This design was run with modified .lib files in place of the original ASAP7 PDK's. Gate delays, capacitances and power were changed (see the excerpt below), so these are not the results of the original ASAP7. The PDK's .lef, .gds and wire RC files are unchanged.

--- config.mk ---
export PLATFORM = asap7
export DESIGN_NAME = alu_adder
export DESIGN_NICKNAME = d
export VERILOG_FILES = /design/src/rtl/alu_pkg.sv /design/src/rtl/alu_adder_full_adder_cell.sv /design/src/rtl/alu_adder.sv
export SDC_FILE = /design/constraint.sdc
export NUM_CORES = 1
export LEC_CHECK = 0
export ABC_CLOCK_PERIOD_IN_PS = 600
export BC_NLDM_LIB_FILES = /design/modified/asap7sc7p5t_AO_RVT_FF_nldm_211120.lib /design/modified/asap7sc7p5t_INVBUF_RVT_FF_nldm_220122.lib /design/modified/asap7sc7p5t_OA_RVT_FF_nldm_211120.lib /design/modified/asap7sc7p5t_SIMPLE_RVT_FF_nldm_211120.lib /design/modified/asap7sc7p5t_SEQ_RVT_FF_nldm_220123.lib
export BUFFER_PORTS_ARGS = -buffer_cell BUFx2_ASAP7_75t_R
export CORE_AREA = 1 1 5.1 5.3
export CORNER = BC
export CTS_CLUSTER_DIAMETER = 5
export DETAILED_ROUTE_END_ITERATION = 12
export DIE_AREA = 0 0 6.1 6.3
export GPL_TIMING_DRIVEN = 0
export HOLD_SLACK_MARGIN = 3.0
export PLACE_DENSITY = 0.39
export SYNTH_ARGS = -nofsm -noshare
export SYNTH_HDL_FRONTEND = slang
export SYNTH_SLANG_ARGS = --single-unit
export TNS_END_PERCENT = 50
--- constraint.sdc ---
# times in ps, capacitances in fF
create_clock -name clk -period 600 [get_ports clk]
set_input_delay 120 -clock clk [delete_from_list [all_inputs] [get_ports clk]]
set_output_delay 120 -clock clk [all_outputs]
set_load 2 [all_outputs]
--- src/rtl/alu_pkg.sv ---
// Shared ALU datapath types: default word width, word type and adder flag bundle.
package alu_pkg;
  localparam int ALU_WIDTH = 32;

  typedef logic [ALU_WIDTH-1:0] alu_word_t;

  typedef struct packed {
    logic carry;
    logic zero;
    logic overflow;
  } alu_flags_t;
endpackage

--- src/rtl/alu_adder_full_adder_cell.sv ---
// One-bit combinational full adder; the ripple chain in alu_adder is built from these.
module full_adder_cell (
  output logic s,
  output logic co,
  input  logic x,
  input  logic y,
  input  logic ci
);
  logic p;

  assign p  = x ^ y;
  assign s  = p ^ ci;
  assign co = (x & y) | (ci & p);
endmodule

--- src/rtl/alu_adder.sv ---
// Registered ripple-carry add/subtract with carry and zero flags, 1-cycle latency, no backpressure.
// Define ALU_ADDER_OVERFLOW_EN to add a registered signed-overflow output.
module alu_adder
  import alu_pkg::*;
#(
  parameter int WIDTH = 1
) (
  input  logic             clk,
  input  logic             rst,
  input  logic             in_valid,
  input  logic             sub,
  input  logic [WIDTH-1:0] a,
  input  logic [WIDTH-1:0] b,
  input  logic             c,
  output logic [WIDTH-1:0] sum,
  output logic             carry,
  output logic             zero,
  output logic             out_valid
`ifdef ALU_ADDER_OVERFLOW_EN
  ,
  output logic             overflow
`endif
);
  logic [WIDTH-1:0] bb;
  logic [WIDTH-1:0] sum_d;
  logic [WIDTH:0]   cy;

  assign bb    = sub ? ~b : b;
  assign cy[0] = c;

  // cy[i] is the carry into bit i; cy[WIDTH] is the carry out of the MSB.
  for (genvar i = 0; i < WIDTH; i++) begin : g_chain
    full_adder_cell u_cell (
      .s  (sum_d[i]),
      .co (cy[i+1]),
      .x  (a[i]),
      .y  (bb[i]),
      .ci (cy[i])
    );
  end

  always_ff @(posedge clk) begin
    if (rst) begin
      sum   <= '0;
      carry <= 1'b0;
      zero  <= 1'b1;
`ifdef ALU_ADDER_OVERFLOW_EN
      overflow <= 1'b0;
`endif
    end else if (in_valid) begin
      sum   <= sum_d;
      carry <= cy[WIDTH];
      zero  <= (sum_d == '0);
`ifdef ALU_ADDER_OVERFLOW_EN
      overflow <= cy[WIDTH] ^ cy[WIDTH-1];
`endif
    end
  end

  always_ff @(posedge clk) begin
    if (rst) out_valid <= 1'b0;
    else     out_valid <= in_valid;
  end
endmodule

--- asap7_excerpts/config.mk ---
# Some lines of asap7/config.mk
# A value set with ?= is a default, which the design's own settings replace.
export DONT_USE_CELLS          = *x1p*_ASAP7* *xp*_ASAP7*
export DONT_USE_CELLS          += SDF* ICG*
export MIN_ROUTING_LAYER       ?= M2
export MIN_CLK_ROUTING_LAYER   ?= M4
export MAX_ROUTING_LAYER       ?= M7
--- asap7_excerpts/tech.lef ---
# Some lines of asap7/lef/asap7_tech_1x_201209.lef
LAYER M2
  TYPE ROUTING ;
  DIRECTION HORIZONTAL ;
  WIDTH 0.018 ;
  PITCH 0.045 0.036 ;
END M2
LAYER M3
  TYPE ROUTING ;
  DIRECTION VERTICAL ;
  PITCH 0.036 ;
  WIDTH 0.018 ;
END M3
LAYER M4
  TYPE ROUTING ;
  DIRECTION HORIZONTAL ;
  PITCH 0.048 ;
  WIDTH 0.024 ;
END M4
LAYER M5
  TYPE ROUTING ;
  DIRECTION VERTICAL ;
  PITCH 0.048 ;
  WIDTH 0.024 ;
END M5
LAYER M6
  TYPE ROUTING ;
  DIRECTION HORIZONTAL ;
  PITCH 0.064 ;
  WIDTH 0.032 ;
END M6
LAYER M7
  TYPE ROUTING ;
  DIRECTION VERTICAL ;
  PITCH 0.064 ;
  WIDTH 0.032 ;
  TYPE ROUTING ;
  DIRECTION VERTICAL ;
END M7
# Some lines of asap7/lef/asap7sc7p5t_28_R_1x_220121a.lef
SITE asap7sc7p5t
  CLASS CORE ;
  SIZE 0.054 BY 0.270 ;
END asap7sc7p5t
--- asap7_excerpts/setRC.tcl ---
# Some lines of asap7/setRC.tcl
# kohm/um and fF/um, for estimates until the routed wires are extracted.
set_layer_rc -layer M2 -resistance 4.62311E-02 -capacitance 1.84542E-01
set_layer_rc -layer M3 -resistance 3.63251E-02 -capacitance 1.53955E-01
set_layer_rc -layer M4 -resistance 2.03083E-02 -capacitance 1.89434E-01
set_layer_rc -layer M5 -resistance 1.93005E-02 -capacitance 1.71593E-01
set_layer_rc -layer M6 -resistance 1.18619E-02 -capacitance 1.76146E-01
set_layer_rc -layer M7 -resistance 1.25311E-02 -capacitance 1.47030E-01
set_wire_rc -signal -resistance 3.23151E-02 -capacitance 1.73323E-01
set_wire_rc -clock -resistance 5.13971E-02 -capacitance 1.44549E-01
--- asap7_excerpts/modified/cells.lib ---
/* Modified .lib (not the original ASAP7 values) */
/* An excerpt, not the whole library; the values are the modified ones that the flow read. It holds,
   for a selection of cell families, the type with the most instances after synthesis of run 1. It
   also covers part of the worst setup path after synthesis of run 1. Some of that path's arcs have
   their delay table, with only the index points near the path's slews and loads. Of an arc's
   conditions, only those that set its delay on the path are kept. Further tables are examples, with
   their first few index points only. Units and nominal conditions, the same in each file, are given
   once. Everything else is left out. */
/* /design/modified/asap7sc7p5t_AO_RVT_FF_nldm_211120.lib (modified) */
library (asap7sc7p5t_AO_RVT_FF_nldm_211120) {
  delay_model : table_lookup;
  capacitive_load_unit (1,ff);
  leakage_power_unit : "1pW";
  time_unit : "1ps";
  voltage_unit : "1V";
  nom_voltage : 0.77;
  lu_table_template (delay_template_7x7_x1) {
    variable_1 : input_net_transition;
    variable_2 : total_output_net_capacitance;
  }
  cell (AO21x1_ASAP7_75t_R) {
    area : 0.08748;
    leakage_power () {
      value : 37.7269;
    }
    pin (Y) {
      direction : output;
      function : "(A1 * A2) + (B)";
      timing () {
        related_pin : "A1";
        timing_sense : positive_unate;
        timing_type : combinational;
        cell_rise (delay_template_7x7_x1) {
          index_1 ("5, 10");
          index_2 ("0.72, 1.44");
          values ( \
            "14.7666, 17.4907", \
            "15.818, 18.5466" \
          );
        }
      }
    }
    pin (A1) {
      direction : input;
      capacitance : 0.874211;
    }
    pin (A2) {
      direction : input;
      capacitance : 0.894184;
    }
    pin (B) {
      direction : input;
      capacitance : 0.894593;
    }
  }
}
/* /design/modified/asap7sc7p5t_INVBUF_RVT_FF_nldm_220122.lib (modified) */
library (asap7sc7p5t_INVBUF_RVT_FF_nldm_211120) {
  lu_table_template (delay_template_7x7_x1) {
    variable_1 : input_net_transition;
    variable_2 : total_output_net_capacitance;
  }
  power_lut_template (power_template_7x7_x1) {
    variable_1 : input_transition_time;
    variable_2 : total_output_net_capacitance;
  }
  cell (INVx1_ASAP7_75t_R) {
    area : 0.04374;
    leakage_power () {
      value : 26.4191;
    }
    pin (Y) {
      direction : output;
      function : "!A";
      timing () {
        related_pin : "A";
        timing_sense : negative_unate;
        timing_type : combinational;
        cell_rise (delay_template_7x7_x1) {
          index_1 ("5, 10");
          index_2 ("0.72, 1.44, 2.88");
          values ( \
            "7.20728, 9.94776, 15.314", \
            "9.2583, 12.2814, 17.6235" \
          );
        }
      }
      internal_power () {
        related_pin : "A";
        rise_power (power_template_7x7_x1) {
          index_1 ("5, 10");
          index_2 ("0.72, 1.44, 2.88");
          values ( \
            "0.237293, 0.24439, 0.250213", \
            "0.228473, 0.232744, 0.237067" \
          );
        }
      }
    }
    pin (A) {
      direction : input;
      capacitance : 0.74525;
    }
  }
}
/* /design/modified/asap7sc7p5t_OA_RVT_FF_nldm_211120.lib (modified) */
library (asap7sc7p5t_OA_RVT_FF_nldm_211120) {
  lu_table_template (delay_template_7x7_x1) {
    variable_1 : input_net_transition;
    variable_2 : total_output_net_capacitance;
  }
  cell (OA211x2_ASAP7_75t_R) {
    area : 0.11664;
    leakage_power () {
      value : 57.1324;
    }
    pin (Y) {
      direction : output;
      function : "(A1 * B * C) + (A2 * B * C)";
    }
    pin (A1) {
      direction : input;
      capacitance : 0.530343;
    }
    pin (A2) {
      direction : input;
      capacitance : 0.559011;
    }
    pin (B) {
      direction : input;
      capacitance : 0.428277;
    }
    pin (C) {
      direction : input;
      capacitance : 0.438316;
    }
  }
  cell (OA21x2_ASAP7_75t_R) {
    area : 0.10206;
    pin (Y) {
      direction : output;
      function : "(A1 * B) + (A2 * B)";
      timing () {
        related_pin : "B";
        timing_sense : positive_unate;
        timing_type : combinational;
        when : "(A1 * !A2)";
        cell_rise (delay_template_7x7_x1) {
          index_1 ("20, 40");
          index_2 ("1.44, 2.88, 5.76");
          values ( \
            "28.5867, 32.4307, 39.0483", \
            "32.7866, 36.7309, 43.4471" \
          );
        }
      }
    }
    pin (A1) {
      direction : input;
      capacitance : 0.60599;
    }
    pin (A2) {
      direction : input;
      capacitance : 0.63552;
    }
    pin (B) {
      direction : input;
      capacitance : 0.623595;
    }
  }
}
/* /design/modified/asap7sc7p5t_SIMPLE_RVT_FF_nldm_211120.lib (modified) */
library (asap7sc7p5t_SIMPLE_RVT_FF_nldm_250407) {
  lu_table_template (delay_template_7x7) {
    variable_1 : input_net_transition;
    variable_2 : total_output_net_capacitance;
  }
  power_lut_template (power_template_7x7) {
    variable_1 : input_transition_time;
    variable_2 : total_output_net_capacitance;
  }
  cell (AND2x2_ASAP7_75t_R) {
    area : 0.08748;
    cell_leakage_power : 55.7476;
    leakage_power () {
      value : 55.7476;
    }
    pin (Y) {
      direction : output;
      function : "(A * B)";
      timing () {
        related_pin : "A";
        timing_sense : positive_unate;
        timing_type : combinational;
        cell_rise (delay_template_7x7) {
          index_1 ("5, 10, 20");
          index_2 ("1.44, 2.88");
          values ( \
            "18.6179, 21.8059", \
            "19.8606, 23.0455", \
            "22.0784, 25.2802" \
          );
        }
      }
    }
    pin (A) {
      direction : input;
      capacitance : 0.554216;
    }
    pin (B) {
      direction : input;
      capacitance : 0.565471;
    }
  }
  cell (FAx1_ASAP7_75t_R) {
    area : 0.20412;
    cell_leakage_power : 117.798;
    leakage_power () {
      value : 117.798;
    }
    pin (CON) {
      direction : output;
      function : "(!A * !B) + (!A * !CI) + (!B * !CI)";
    }
    pin (SN) {
      direction : output;
      function : "(A * B * !CI) + (A * !B * CI) + (!A * B * CI) + (!A * !B * !CI)";
      timing () {
        related_pin : "CI";
        timing_sense : positive_unate;
        timing_type : combinational;
        when : "(!A * B)";
        cell_fall (delay_template_7x7) {
          index_1 ("5, 10, 20, 40");
          index_2 ("0.72, 1.44, 2.88");
          values ( \
            "35.4393, 47.7695, 72.0927", \
            "37.3113, 49.7115, 74.1186", \
            "41.2102, 53.7366, 78.2438", \
            "48.2593, 61.5663, 86.5912" \
          );
        }
      }
    }
    pin (A) {
      direction : input;
      capacitance : 2.69713;
    }
    pin (B) {
      direction : input;
      capacitance : 2.95941;
    }
    pin (CI) {
      direction : input;
      capacitance : 2.1797;
    }
  }
  cell (NAND2x1_ASAP7_75t_R) {
    area : 0.08748;
    cell_leakage_power : 37.2416;
    leakage_power () {
      value : 37.2416;
    }
    pin (Y) {
      direction : output;
      function : "(!A) + (!B)";
      timing () {
        related_pin : "A";
        timing_sense : negative_unate;
        timing_type : combinational;
        cell_rise (delay_template_7x7) {
          index_1 ("40, 80, 160");
          index_2 ("0.72, 1.44, 2.88");
          values ( \
            "23.4193, 27.7931, 35.3292", \
            "32.1305, 37.8674, 47.7931", \
            "45.3341, 52.948, 66.0154" \
          );
        }
      }
      internal_power () {
        related_pin : "B";
        rise_power (power_template_7x7) {
          index_1 ("5, 10");
          index_2 ("0.72, 1.44");
          values ( \
            "0.33669, 0.368111", \
            "0.307081, 0.334342" \
          );
        }
      }
    }
    pin (A) {
      direction : input;
      capacitance : 1.46741;
    }
    pin (B) {
      direction : input;
      capacitance : 1.46955;
    }
  }
  cell (NOR2x1_ASAP7_75t_R) {
    area : 0.08748;
    cell_leakage_power : 27.5237;
    leakage_power () {
      value : 27.5237;
    }
    pin (Y) {
      direction : output;
      function : "(!A * !B)";
      timing () {
        related_pin : "B";
        timing_sense : negative_unate;
        timing_type : combinational;
        cell_fall (delay_template_7x7) {
          index_1 ("10, 20");
          index_2 ("0.72, 1.44, 2.88");
          values ( \
            "7.51936, 9.61666, 13.334", \
            "9.33891, 12.1121, 16.5469" \
          );
        }
      }
    }
    pin (A) {
      direction : input;
      capacitance : 1.45985;
    }
    pin (B) {
      direction : input;
      capacitance : 1.47961;
    }
  }
  cell (XNOR2x2_ASAP7_75t_R) {
    area : 0.16038;
    cell_leakage_power : 115.774;
    leakage_power () {
      value : 115.774;
    }
    pin (Y) {
      direction : output;
      function : "(A * B) + (!A * !B)";
      timing () {
        related_pin : "B";
        timing_sense : negative_unate;
        timing_type : combinational;
        when : "!A";
        cell_fall (delay_template_7x7) {
          index_1 ("5, 10");
          index_2 ("1.44, 2.88, 5.76");
          values ( \
            "38.8048, 42.9044, 49.621", \
            "40.701, 44.7925, 51.5082" \
          );
        }
      }
    }
    pin (A) {
      direction : input;
      capacitance : 1.20129;
    }
    pin (B) {
      direction : input;
      capacitance : 1.12592;
    }
  }
}
/* /design/modified/asap7sc7p5t_SEQ_RVT_FF_nldm_220123.lib (modified) */
library (asap7sc7p5t_SEQ_RVT_FF_nldm_220123) {
  lu_table_template (delay_template_7x7) {
    variable_1 : input_net_transition;
    variable_2 : total_output_net_capacitance;
  }
  power_lut_template (passive_power_template_7x1) {
    variable_1 : input_transition_time;
  }
  cell (DFFHQNx1_ASAP7_75t_R) {
    area : 0.2916;
    leakage_power () {
      value : 64.8001;
    }
    pin (QN) {
      direction : output;
      function : "IQN";
      timing () {
        related_pin : "CLK";
        timing_sense : non_unate;
        timing_type : rising_edge;
        cell_rise (delay_template_7x7) {
          index_1 ("5, 10");
          index_2 ("0.72, 1.44");
          values ( \
            "42.1936, 46.3577", \
            "44.1598, 48.2741" \
          );
        }
      }
    }
    pin (CLK) {
      direction : input;
      capacitance : 0.568991;
      internal_power () {
        when : "(!D * !QN)";
        fall_power (passive_power_template_7x1) {
          index_1 ("5, 10, 20");
          values ( \
            "0.875926, 0.868855, 0.862562" \
          );
        }
      }
    }
    pin (D) {
      direction : input;
      capacitance : 0.677272;
    }
    ff (IQN,IQNN) {
      clocked_on : "CLK";
      next_state : "!D";
    }
  }
}
Results with the modified .lib:
# The excerpt's cells in the synthesized netlist of run 1
[synth_cell_usage]
columns = ["lib_cell", "count", "total_area_um2"]
rows = [
  ["INVx1", 7, 0.306],
  ["DFFHQNx1", 4, 1.166],
  ["NAND2x1", 3, 0.262],
  ["FAx1", 1, 0.204],
  ["XNOR2x2", 1, 0.160],
  ["OA211x2", 1, 0.117],
  ["OA21x2", 1, 0.102],
  ["AND2x2", 1, 0.087],
  ["AO21x1", 1, 0.087],
  ["NOR2x1", 1, 0.087],
  ["other types (1)", 1, 0.087],
  ["all cells", 22, 2.668],
]

# Slew, load and delay along the worst setup path after synthesis of run 1
# OpenSTA, ideal clock, no wires.
[synth_path_start]
path_kind = "input to register"
input_arrival_ps = 120.0
[synth_path_arcs]
columns = ["lib_cell", "arc", "edges", "input_slew_ps", "load_fF", "cell_delay_ps"]
rows = [
  ["XNOR2x2", "B to Y", "rise to fall", 0.0, 2.18, 39.0],
  ["FAx1", "CI to SN", "fall to fall", 16.5, 1.42, 52.0],
  ["NAND2x1", "A to Y", "fall to rise", 40.6, 1.50, 28.3],
  ["OA21x2", "B to Y", "rise to rise", 31.1, 1.48, 31.0],
  ["NOR2x1", "B to Y", "rise to fall", 14.0, 0.67, 8.1],
]
[synth_capture]
t_arrival_ps = 278.4
required_ps = 588.6
slack_ps = 310.2

Results with the modified .lib:
==> out/metrics.cfg, run 1 <==
[synth]
synth-adder-area-share_pct = 7.65
yosys_warnings = 1
synthTopCellsByArea = DFFHQNx1 44%, INVx1 11%, NAND2x1 9.8%
synth_comb_area_leader = simple AND/OR/NAND/NOR gates
synth_common_cells = 7 x INVx1, 4 x DFFHQNx1, 3 x NAND2x1
synth_nets = 30
synth_flop_cell = DFFHQNx1
ys_ff_latch = 4
synth-compound-area-share_pct = 11.5
synth_top_cell_area_share_pct = 43.7
ys_types = 11
avgSynthCellArea_um2 = 0.121
yosysMostFrequentCell = INVx1
ys_seq_area_share_pct = 43.7
syn_area_um2 = 2.67
syn_inst = 22
yosys.area_share.simple_pct = 16.4
synth_top_cell_by_area = DFFHQNx1
async_flop_share_pct = 0
synthXorXnorAreaFrac_pct = 6.01

[placed_design]
place_hpwl_um = 41.4
placed_area_um2 = 4.27
portBuffers = 10
dp_slack_ps = 279
gp_congestion = 0.469

[sta]
setup_viol = 0
period_needed_ps = 263
worstMarginPinSlew_ps = 52.9
rsz0062_at_grt = false
fin_tns_setup_ps = 0
fin_crit_sh_pct = 43.9
finalHoldViolations = 0
slew_headroom_pct = 83.5
finalWorstSetupSlack_ps = 337
maxSlewViolCount = 0
skew_ps = 0
max_freq_mhz = 3800

[status]
outcome = completed

[setup_path]
reg2reg_depth = 2
r2r_setup_slack_ps = 489
crit_family = flip-flops
critical_path.max_stage_delay_ps = 52
crit_arrival_ps = 143
crit_path_end_kind = output port
r2r_end = carry
setup.worst_path.start_class = flop
crit_chain = INVx1, BUFx2
cp.required_ps = 480
path_buf_inv = 2
crit_slowest_cell = DFFHQNx1
path_max_fanout = 2
criticalPathCategory = flop to output port
path_depth = 2
r2r_start = carry

[drt]
drt-m2-wl_um = 17
avgViaCountPerCell = 2.92
drtPass1Iterations = 1
wl_um = 45
drt_iter0_markers = 0
num_vias = 190
routed-wl-m3_um = 16
ant_nets = 0
m4_wirelength_um = 6
drc_errors = 0
wire_per_inst_um = 0.692

[pwr]
comb_power_share_pct = 22.6
p_sw_share_pct = 25.2
peakVddDrop_v = 0.00117
internal-power_w = 0.0000253
power.total_w = 0.0000339
power_per_cell_area_nw_per_um2 = 7540
clkPwrFrac_pct = 36.3
power.share.sequential_pct = 41.1
leakage_nw = 1.30
switchingPower_w = 0.00000855

[finish]
finalNetCount = 45
stdcell_area_um2 = 4.49
area_growth_pct = 68.3
diodes = 0
final_util_pct = 27.4
drive_gt1_share_pct = 51.4

[floorplanning]
die_y_um = 6.30
start_util_pct = 16.3
ios = 11
die_area_um2 = 38.4
fp-row-count = 15
core_area_um2 = 16.4
die_w_um = 6.10

[grt]
grt_pass1_vias = 215
grt_first_pass_wirelength_um = 82
grt_overflow_total = 0
grt_max_degree = 5
grt_use_total_pct = 1.89

[worst_hold_path]
min_path_cells = 2
min_from = zero
hold_end = zero
hold_class = flop to flop

[clock_network]
clk_pin_slew_ps = 13
clock-root-buffer = BUFx2
clock_latency_ps = 47
clockBufferDepth = 2
cts_buffers = 3
hold_buffers = 0
cts.sinks = 4
cts_tree = done
htreeDepth = 1
cts_resized = 0
cts_setup_buffers = 0

[flow_run]
maxCapViolations = 0

state kept, by name, indices dropped and copies added, names as in the netlist:
register / count
carry: 1
out_valid: 1
sum: 1
zero: 1
metrics by stage:
stage / cells / hold slack, ps
floorplan: 22 / 59.7
global placement: 62 / 62.4
detailed placement: 62 / 63.5
CTS: 65 / 63.9
global route: 65 / 66.4
finish: 65 / 63.2
layer usage:
metal | GRT usage, % | vias up | part of all wire [%]
M7 | 0 | - | 0
M6 | 0 | 0 | 0
M5 | 2.50 | 0 | 8.9
M4 | 1.38 | 6 | 13
M3 | 2.60 | 19 | 36
M2 | 3.18 | 79 | 38
M1 | - | 86 | -
cell families (layout without fill, tap and decap cells):
group	after synthesis	in the layout
fa+ha+maj	1	1
simple gates	5	5
xor+xnor	1	1
buf+inv	8	21
compound gates	3	3
flops	4	4
worst max path at each step:
| stage | startpoint | end |
|---|---|---|
| finish | carry | carry |
| global route | zero | zero |
| CTS | carry | carry |
| detailed placement | b | sum |
| global placement | b | sum |
| floorplan | sub | sum |
power by group through the flow:
stage               combinational, W  sequential (W)   clock, W
floorplan                 0.00000504       0.0000142          0
global placement          0.00000775       0.0000143          0
detailed placement        0.00000775       0.0000143          0
CTS                       0.00000777       0.0000139  0.0000125
global route              0.00000804       0.0000140  0.0000130
finish                    0.00000767       0.0000139  0.0000123
final cells by class:
class                           instances  area, µm²
Fill cell                              86       11.9
Sequential cell                         4       1.17
Multi-Input combinational cell         10       1.11
Tap cell                               30      0.875
Timing Repair Buffer                   10      0.729
Inverter                                8      0.394
Clock buffer                            3      0.219
layout by cell type, fill, tap and decap left out, drive strengths merged:
master and instances:
NOR2 1, BUF 13, DFFHQN 4, OA211 1, AND2 1, FA 1
OA21 1, INV 8, XNOR2 1, AO21 1, NAND2 3
worst register-to-register path, stage delays in order, from the launching register on:
cell	delay, ps
DFFHQNx1	52
NAND2x1	19
OA211x2	31
(Power assumes the default switching activity.)
==> inputs of run 2 (changes only) <==
--- a/config.mk
+++ b/config.mk
@@ -5,7 +5,7 @@
 export SDC_FILE = /design/constraint.sdc
 export NUM_CORES = 1
 export LEC_CHECK = 0
-export ABC_CLOCK_PERIOD_IN_PS = 600
+export ABC_CLOCK_PERIOD_IN_PS = 229
 export BC_NLDM_LIB_FILES = /design/modified/asap7sc7p5t_AO_RVT_FF_nldm_211120.lib /design/modified/asap7sc7p5t_INVBUF_RVT_FF_nldm_220122.lib /design/modified/asap7sc7p5t_OA_RVT_FF_nldm_211120.lib /design/modified/asap7sc7p5t_SIMPLE_RVT_FF_nldm_211120.lib /design/modified/asap7sc7p5t_SEQ_RVT_FF_nldm_220123.lib
 export BUFFER_PORTS_ARGS = -buffer_cell BUFx2_ASAP7_75t_R
 export CORE_AREA = 1 1 5.1 5.3
@@ -15,7 +15,7 @@
 export DIE_AREA = 0 0 6.1 6.3
 export GPL_TIMING_DRIVEN = 0
 export HOLD_SLACK_MARGIN = 3.0
-export PLACE_DENSITY = 0.39
+export PLACE_DENSITY = 0.4
 export SYNTH_ARGS = -nofsm -noshare
 export SYNTH_HDL_FRONTEND = slang
 export SYNTH_SLANG_ARGS = --single-unit
==> constraint.sdc (replaced) <==
# times in ps, capacitances in fF
create_clock -name clk -period 229 [get_ports clk]
set_input_delay 45.8 -clock clk [delete_from_list [all_inputs] [get_ports clk]]
set_output_delay 45.8 -clock clk [all_outputs]
set_load 2 [all_outputs]
Results with the modified .lib:
==> out/metrics.cfg, run 2 (synthesized netlist as in run 1, its figures left out) <==
[sta]
finalHoldViolations = 0  ; unchanged
setup_viol = 0  ; unchanged
rsz0062_at_grt = false
finalWorstSetupSlack_ps = 39.7  ; -297 ps
maxSlewViolCount = 0  ; unchanged
slew_headroom_pct = 82.9  ; -0.61 points
max_freq_mhz = 5280
skew_ps = 0  ; unchanged
period_needed_ps = 189
fin_crit_sh_pct = 82.6
worstMarginPinSlew_ps = 54.9  ; +1.95 ps

[floorplanning]
start_util_pct = 16.3  ; unchanged
die_area_um2 = 38.4  ; unchanged
die_y_um = 6.30  ; unchanged
fp-row-count = 15  ; unchanged
core_area_um2 = 16.4  ; unchanged
die_w_um = 6.10  ; unchanged
ios = 11  ; unchanged

[setup_path]
crit_path_end = zero
critical_path.max_stage_delay_ps = 52  ; about the same
r2r_start = carry
setup.worst_path.start_class = flop
reg2reg_depth = 2  ; unchanged
crit_chain = INVx1, BUFx2
crit_slowest_cell = DFFHQNx1
path_max_fanout = 2  ; unchanged
r2r_end = carry
crit_arrival_ps = 143  ; about the same
crit_path_end_kind = output port
r2r_setup_slack_ps = 117  ; -372 ps
criticalPathCategory = flop to output port
cp.required_ps = 183  ; -297 ps
cp-startpoint = zero

[drt]
avgViaCountPerCell = 2.97  ; +1.6%
routed-wl-m3_um = 15  ; -6.3%
drtPass1Iterations = 1  ; unchanged
m4_wirelength_um = 8  ; +33%
wire_per_inst_um = 0.677  ; -2.2%
drt-m2-wl_um = 12  ; -29%
num_vias = 193  ; +1.6%
wl_um = 44  ; -2.2%
drc_errors = 0  ; unchanged
ant_nets = 0  ; unchanged
drt_iter0_markers = 0  ; unchanged

[placed_design]
dp.cells = 62  ; unchanged
place_hpwl_um = 41  ; -0.97%
dp_slack_ps = -22.0  ; -301 ps
gp_congestion = 0.466  ; -0.64%
portBuffers = 10  ; unchanged

[clock_network]
clock_latency_ps = 48  ; about the same
clk_pin_slew_ps = 13  ; about the same
cts_setup_buffers = 0  ; unchanged
htreeDepth = 1  ; unchanged
cts_buffers = 3  ; unchanged
cts_resized = 0  ; unchanged
cts_tree = done
cts.sinks = 4  ; unchanged
clockBufferDepth = 2  ; unchanged
clock-root-buffer = BUFx2
hold_buffers = 0  ; unchanged

[grt]
grt_first_pass_wirelength_um = 79  ; -3.7%
grt_max_degree = 5  ; unchanged
grt_overflow_total = 0  ; unchanged
grt_pass1_vias = 229  ; +6.5%
grt_use_total_pct = 1.96  ; +0.076 points

[finish]
diodes = 0  ; unchanged
seq_area_um2 = 1.17  ; unchanged
drive_gt1_share_pct = 51.4  ; unchanged
finalNetCount = 45  ; unchanged
num-fill-cells = 96  ; +12%
stdcell_count = 65  ; unchanged
area_growth_pct = 68.3  ; unchanged
layout_commonest_cell = BUFx2
multi_input_area_um2 = 1.11  ; unchanged
final_cell_mix = 13 x BUFx2, 7 x INVx1, 4 x DFFHQNx1

[pwr]
power_per_cell_area_nw_per_um2 = 19800  ; +160%
leakage_nw = 1.30  ; unchanged
peakVddDrop_v = 0.00261  ; +120%

[flow_run]
maxCapViolations = 0  ; unchanged

[status]
outcome = completed

[worst_hold_path]
hold_class = input port to flop

## run 2: cell counts in the layout (fill, tap and decap cells not counted)
Identical to the previous run, type by type.
## run 2: through the flow
step	total power [W]	utilization (%)	TNS [ps]	area, µm²	hold slack (ps)
after floorplan	0.0000505	-	0	2.67	40.5
after global placement	0.0000576	26.0	-23.2	4.27	61.9
after detailed placement	0.0000578	26.0	-28.0	4.27	61.9
after CTS	0.0000895	27.4	0	4.49	16.5
after global routing	0.0000919	27.4	0	4.49	14.8
final	0.0000890	27.4	0	4.49	16.7
## run 2: worst min-delay path by stage
stage / start / to / cells past startpoint
6_report: rst / sum / 2
5_1_grt: rst / sum / 2
4_1_cts: rst / sum / 2
3_5_place_dp: zero / zero / 2
3_3_place_gp: zero / zero / 2
2_1_floorplan: rst / sum / 1
## run 2: worst max-delay path, delay by kind of cell, from the launching register on
kind,cells,cell delay (ps)
flops,1,52
buf+inv,2,43
## run 2: final cells by class
class / count / area share, %
clock buffers: 3 / 4.87
inverters: 8 / 8.77
multi-input cells: 10 / 24.7
flip-flops and latches: 4 / 26.0
well taps: 30 / 19.5
repair buffers: 10 / 16.2
## run 2: per-layer routing
layer | track usage (%) | part of all wire, % | vias to the layer above
M6 | 0 | 0 | 0
M2 | 2.45 | 27 | 82
M1 | - | - | 86
M3 | 2.36 | 34 | 17
M7 | 0 | 0 | -
M4 | 1.49 | 18 | 8
M5 | 3.92 | 18 | 0
## run 2: where the power goes
group	leakage (nW)	internal [W]	switching, W
registers	0.264	0.0000350	0.00000148
clock network	0.0770	0.0000203	0.0000121
logic	0.962	0.0000110	0.00000906
==> inputs of run 3 (changes only) <==
--- a/config.mk
+++ b/config.mk
@@ -5,7 +5,8 @@
 export SDC_FILE = /design/constraint.sdc
 export NUM_CORES = 1
 export LEC_CHECK = 0
-export ABC_CLOCK_PERIOD_IN_PS = 229
+export ABC_AREA = 1
+export ABC_CLOCK_PERIOD_IN_PS = 160
 export BC_NLDM_LIB_FILES = /design/modified/asap7sc7p5t_AO_RVT_FF_nldm_211120.lib /design/modified/asap7sc7p5t_INVBUF_RVT_FF_nldm_220122.lib /design/modified/asap7sc7p5t_OA_RVT_FF_nldm_211120.lib /design/modified/asap7sc7p5t_SIMPLE_RVT_FF_nldm_211120.lib /design/modified/asap7sc7p5t_SEQ_RVT_FF_nldm_220123.lib
 export BUFFER_PORTS_ARGS = -buffer_cell BUFx2_ASAP7_75t_R
 export CORE_AREA = 1 1 5.1 5.3
@@ -15,7 +16,7 @@
 export DIE_AREA = 0 0 6.1 6.3
 export GPL_TIMING_DRIVEN = 0
 export HOLD_SLACK_MARGIN = 3.0
-export PLACE_DENSITY = 0.4
+export PLACE_DENSITY = 0.43
 export SYNTH_ARGS = -nofsm -noshare
 export SYNTH_HDL_FRONTEND = slang
 export SYNTH_SLANG_ARGS = --single-unit
==> constraint.sdc (replaced) <==
# times in ps, capacitances in fF
create_clock -name clk -period 160 [get_ports clk]
set_input_delay 32 -clock clk [delete_from_list [all_inputs] [get_ports clk]]
set_output_delay 32 -clock clk [all_outputs]
set_load 2 [all_outputs]
Results with the modified .lib:
==> out/metrics.cfg, run 3 <==
[finish]
seq_area_um2 = 1.17  ; unchanged
num-fill-cells = 88  ; -8.3%
multi_input_area_um2 = 1.39  ; +25%
layout_commonest_cell = BUFx2
stdcell_area_um2 = 5.37  ; +19%
drive_gt1_share_pct = 51.2  ; -0.21 points
stdcell_count = 71  ; +9.2%
diodes = 0  ; unchanged
finalNetCount = 51  ; +13%
final_cell_mix = 7 x BUFx2, 6 x INVx1, 6 x BUFx3
area_growth_pct = 71.1

[placed_design]
dp.cells = 65  ; +4.8%
place_hpwl_um = 42  ; +2.4%
portBuffers = 9  ; -1
gp_congestion = 0.458  ; -1.8%
placed_area_um2 = 4.67  ; +9.2%

[clock_network]
clockBufferDepth = 2  ; unchanged
clk_pin_slew_ps = 12  ; about the same
clock-root-buffer = BUFx2
cts.sinks = 4  ; unchanged
clock_latency_ps = 47  ; about the same
cts_tree = done
cts_buffers = 3  ; unchanged
htreeDepth = 1  ; unchanged

[synth]
async_flop_share_pct = 0  ; unchanged
ys_ff_latch = 4  ; unchanged
ys_seq_area_share_pct = 37.2  ; -6.5 points
yosysMostFrequentCell = INVx1
syn_area_um2 = 3.14  ; +18%
synth_flop_cell = DFFHQNx1
syn_inst = 26  ; +18%
ys_types = 11  ; unchanged
synthTopCellsByArea = DFFHQNx1 37%, NOR2x1 14%, INVx1 11%
synth_top_cell_by_area = DFFHQNx1
yosys_warnings = 1  ; unchanged
synth_nets = 34  ; +13%
synth_top_cell_area_share_pct = 37.2  ; -6.5 points
avgSynthCellArea_um2 = 0.121  ; -0.57%
synth_common_cells = 8 x INVx1, 5 x NOR2x1, 4 x DFFHQNx1

[setup_path]
cp.required_ps = 191  ; +8 ps
crit_arrival_ps = 211  ; +68 ps
crit_chain = BUFx6f, XNOR2x2, FAx1, AND2x4, OAI21x1
path_buf_inv = 1  ; -1
setup.worst_path.start_class = input port
critical_path.max_stage_delay_ps = 73  ; +21 ps
crit_slowest_cell = FAx1
criticalPathCategory = input port to flop
crit_family = adder cells
crit_path_end_kind = flop
path_max_fanout = 2  ; unchanged

[sta]
max_freq_mhz = 5560
skew_ps = 0  ; unchanged
fin_tns_setup_ps = -56.8  ; -56.8 ps
maxSlewViolCount = 0  ; unchanged
period_needed_ps = 180
rsz0062_at_grt = true
fin_crit_sh_pct = 112
finalHoldViolations = 0  ; unchanged
finalWorstSetupSlack_ps = -19.8  ; -59.6 ps
worstMarginPinSlew_ps = 79.3  ; +24.4 ps
slew_headroom_pct = 75.2  ; -7.6 points
setup_viol = 6  ; +6

[grt]
grt_pass1_vias = 264  ; +15%
grt_overflow_total = 0  ; unchanged
grt_first_pass_wirelength_um = 82  ; +3.8%
grt_max_degree = 7  ; +2
grt_use_total_pct = 1.96  ; about the same

[drt]
drc_errors = 0  ; unchanged
drtPass1Iterations = 1  ; unchanged
wire_per_inst_um = 0.592  ; -13%
num_vias = 218  ; +13%
avgViaCountPerCell = 3.07  ; +3.4%
drt_iter0_markers = 0  ; unchanged
ant_nets = 0  ; unchanged
wl_um = 42  ; -4.5%

[worst_hold_path]
hold_class = input port to flop

[floorplanning]
die_area_um2 = 38.4  ; unchanged
fp-row-count = 15  ; unchanged
core_area_um2 = 16.4  ; unchanged
ios = 11  ; unchanged
die_y_um = 6.30  ; unchanged
start_util_pct = 19.1  ; +2.8 points
die_w_um = 6.10  ; unchanged

[status]
outcome = complete, but fails checks
violations = negative setup slack

[pwr]
peakVddDrop_v = 0.00545  ; +110%
leakage_nw = 1.80  ; +38%
power_per_cell_area_nw_per_um2 = 26000  ; +31%

[flow_run]
maxCapViolations = 0  ; unchanged

==> run 3: worst paths after layout <==
check	depth (start not counted)	to	startpoint	slack, ps
hold / removal	3	out_valid	in_valid	10
setup / recovery	5	zero	sub	-20
setup reg to reg	4	sum	sum	37
hold reg to reg	3	zero	zero	62
==> run 3: cell type report <==
type	count	share of cell area, %
multi-input combinational	12	25.8
clock buffer	3	4.08
tap	30	16.3
timing repair buffer	12	20.7
sequential	4	21.7
inverter	9	8.70
buffer	1	2.72
==> run 3: cell families (layout without fill, tap and decap cells) <==
kind of cell,count (synthesis),after routing,synth area share (%)
and+or+nand+nor,7,7,21.4
AOI/OAI and AO/OA,3,3,11.2
buffers and inverters,10,25,18.6
xor gates and xnor gates,1,1,5.12
adders and majority gates,1,1,6.51
DFF,4,4,37.2
==> run 3: routing by layer <==
layer,track usage [%],part of all wire [%],wire [µm],vias to the layer above
M2,2.65,29,12,95
M7,0,0,0,-
M3,2.28,33,14,16
M1,-,-,-,100
M5,3.48,17,7,0
M6,0,0,0,0
M4,1.83,19,8,7
==> run 3: metrics by stage <==
step	setup slack, ps	power, W	hold WS (ps)	util (%)
final	-19.8	0.000140	10.3	32.7
after global routing	-24.2	0.000145	8.84	32.7
after CTS	-22.9	0.000138	3.59	31.7
after detailed placement	-78.7	0.0000887	54.3	28.4
after global placement	-76.0	0.0000885	53.8	28.4
after floorplan	-43.8	0.0000795	25.4	-
==> run 3: worst register-to-register path: stages, from the launching register on <==
cell	delay, ps
DFFHQNx1	49
BUFx3	31
NOR2x1	8
INVx1	13
AOI21x1	11
==> run 3: power by group <==
part           internal, W  leakage, nW  switching [W]
logic            0.0000245         1.45      0.0000182
clock network    0.0000291       0.0770      0.0000161
registers        0.0000501        0.264     0.00000168
==> run 3: timing repair <==
action,in CTS,in global routing
setup buffers,1,1
hold endpoints to repair,0,1
resized for setup,12,0
endpoints found under the setup margin,6,6
cloned,0,0
hold buffers,0,1
pin swaps,6,4
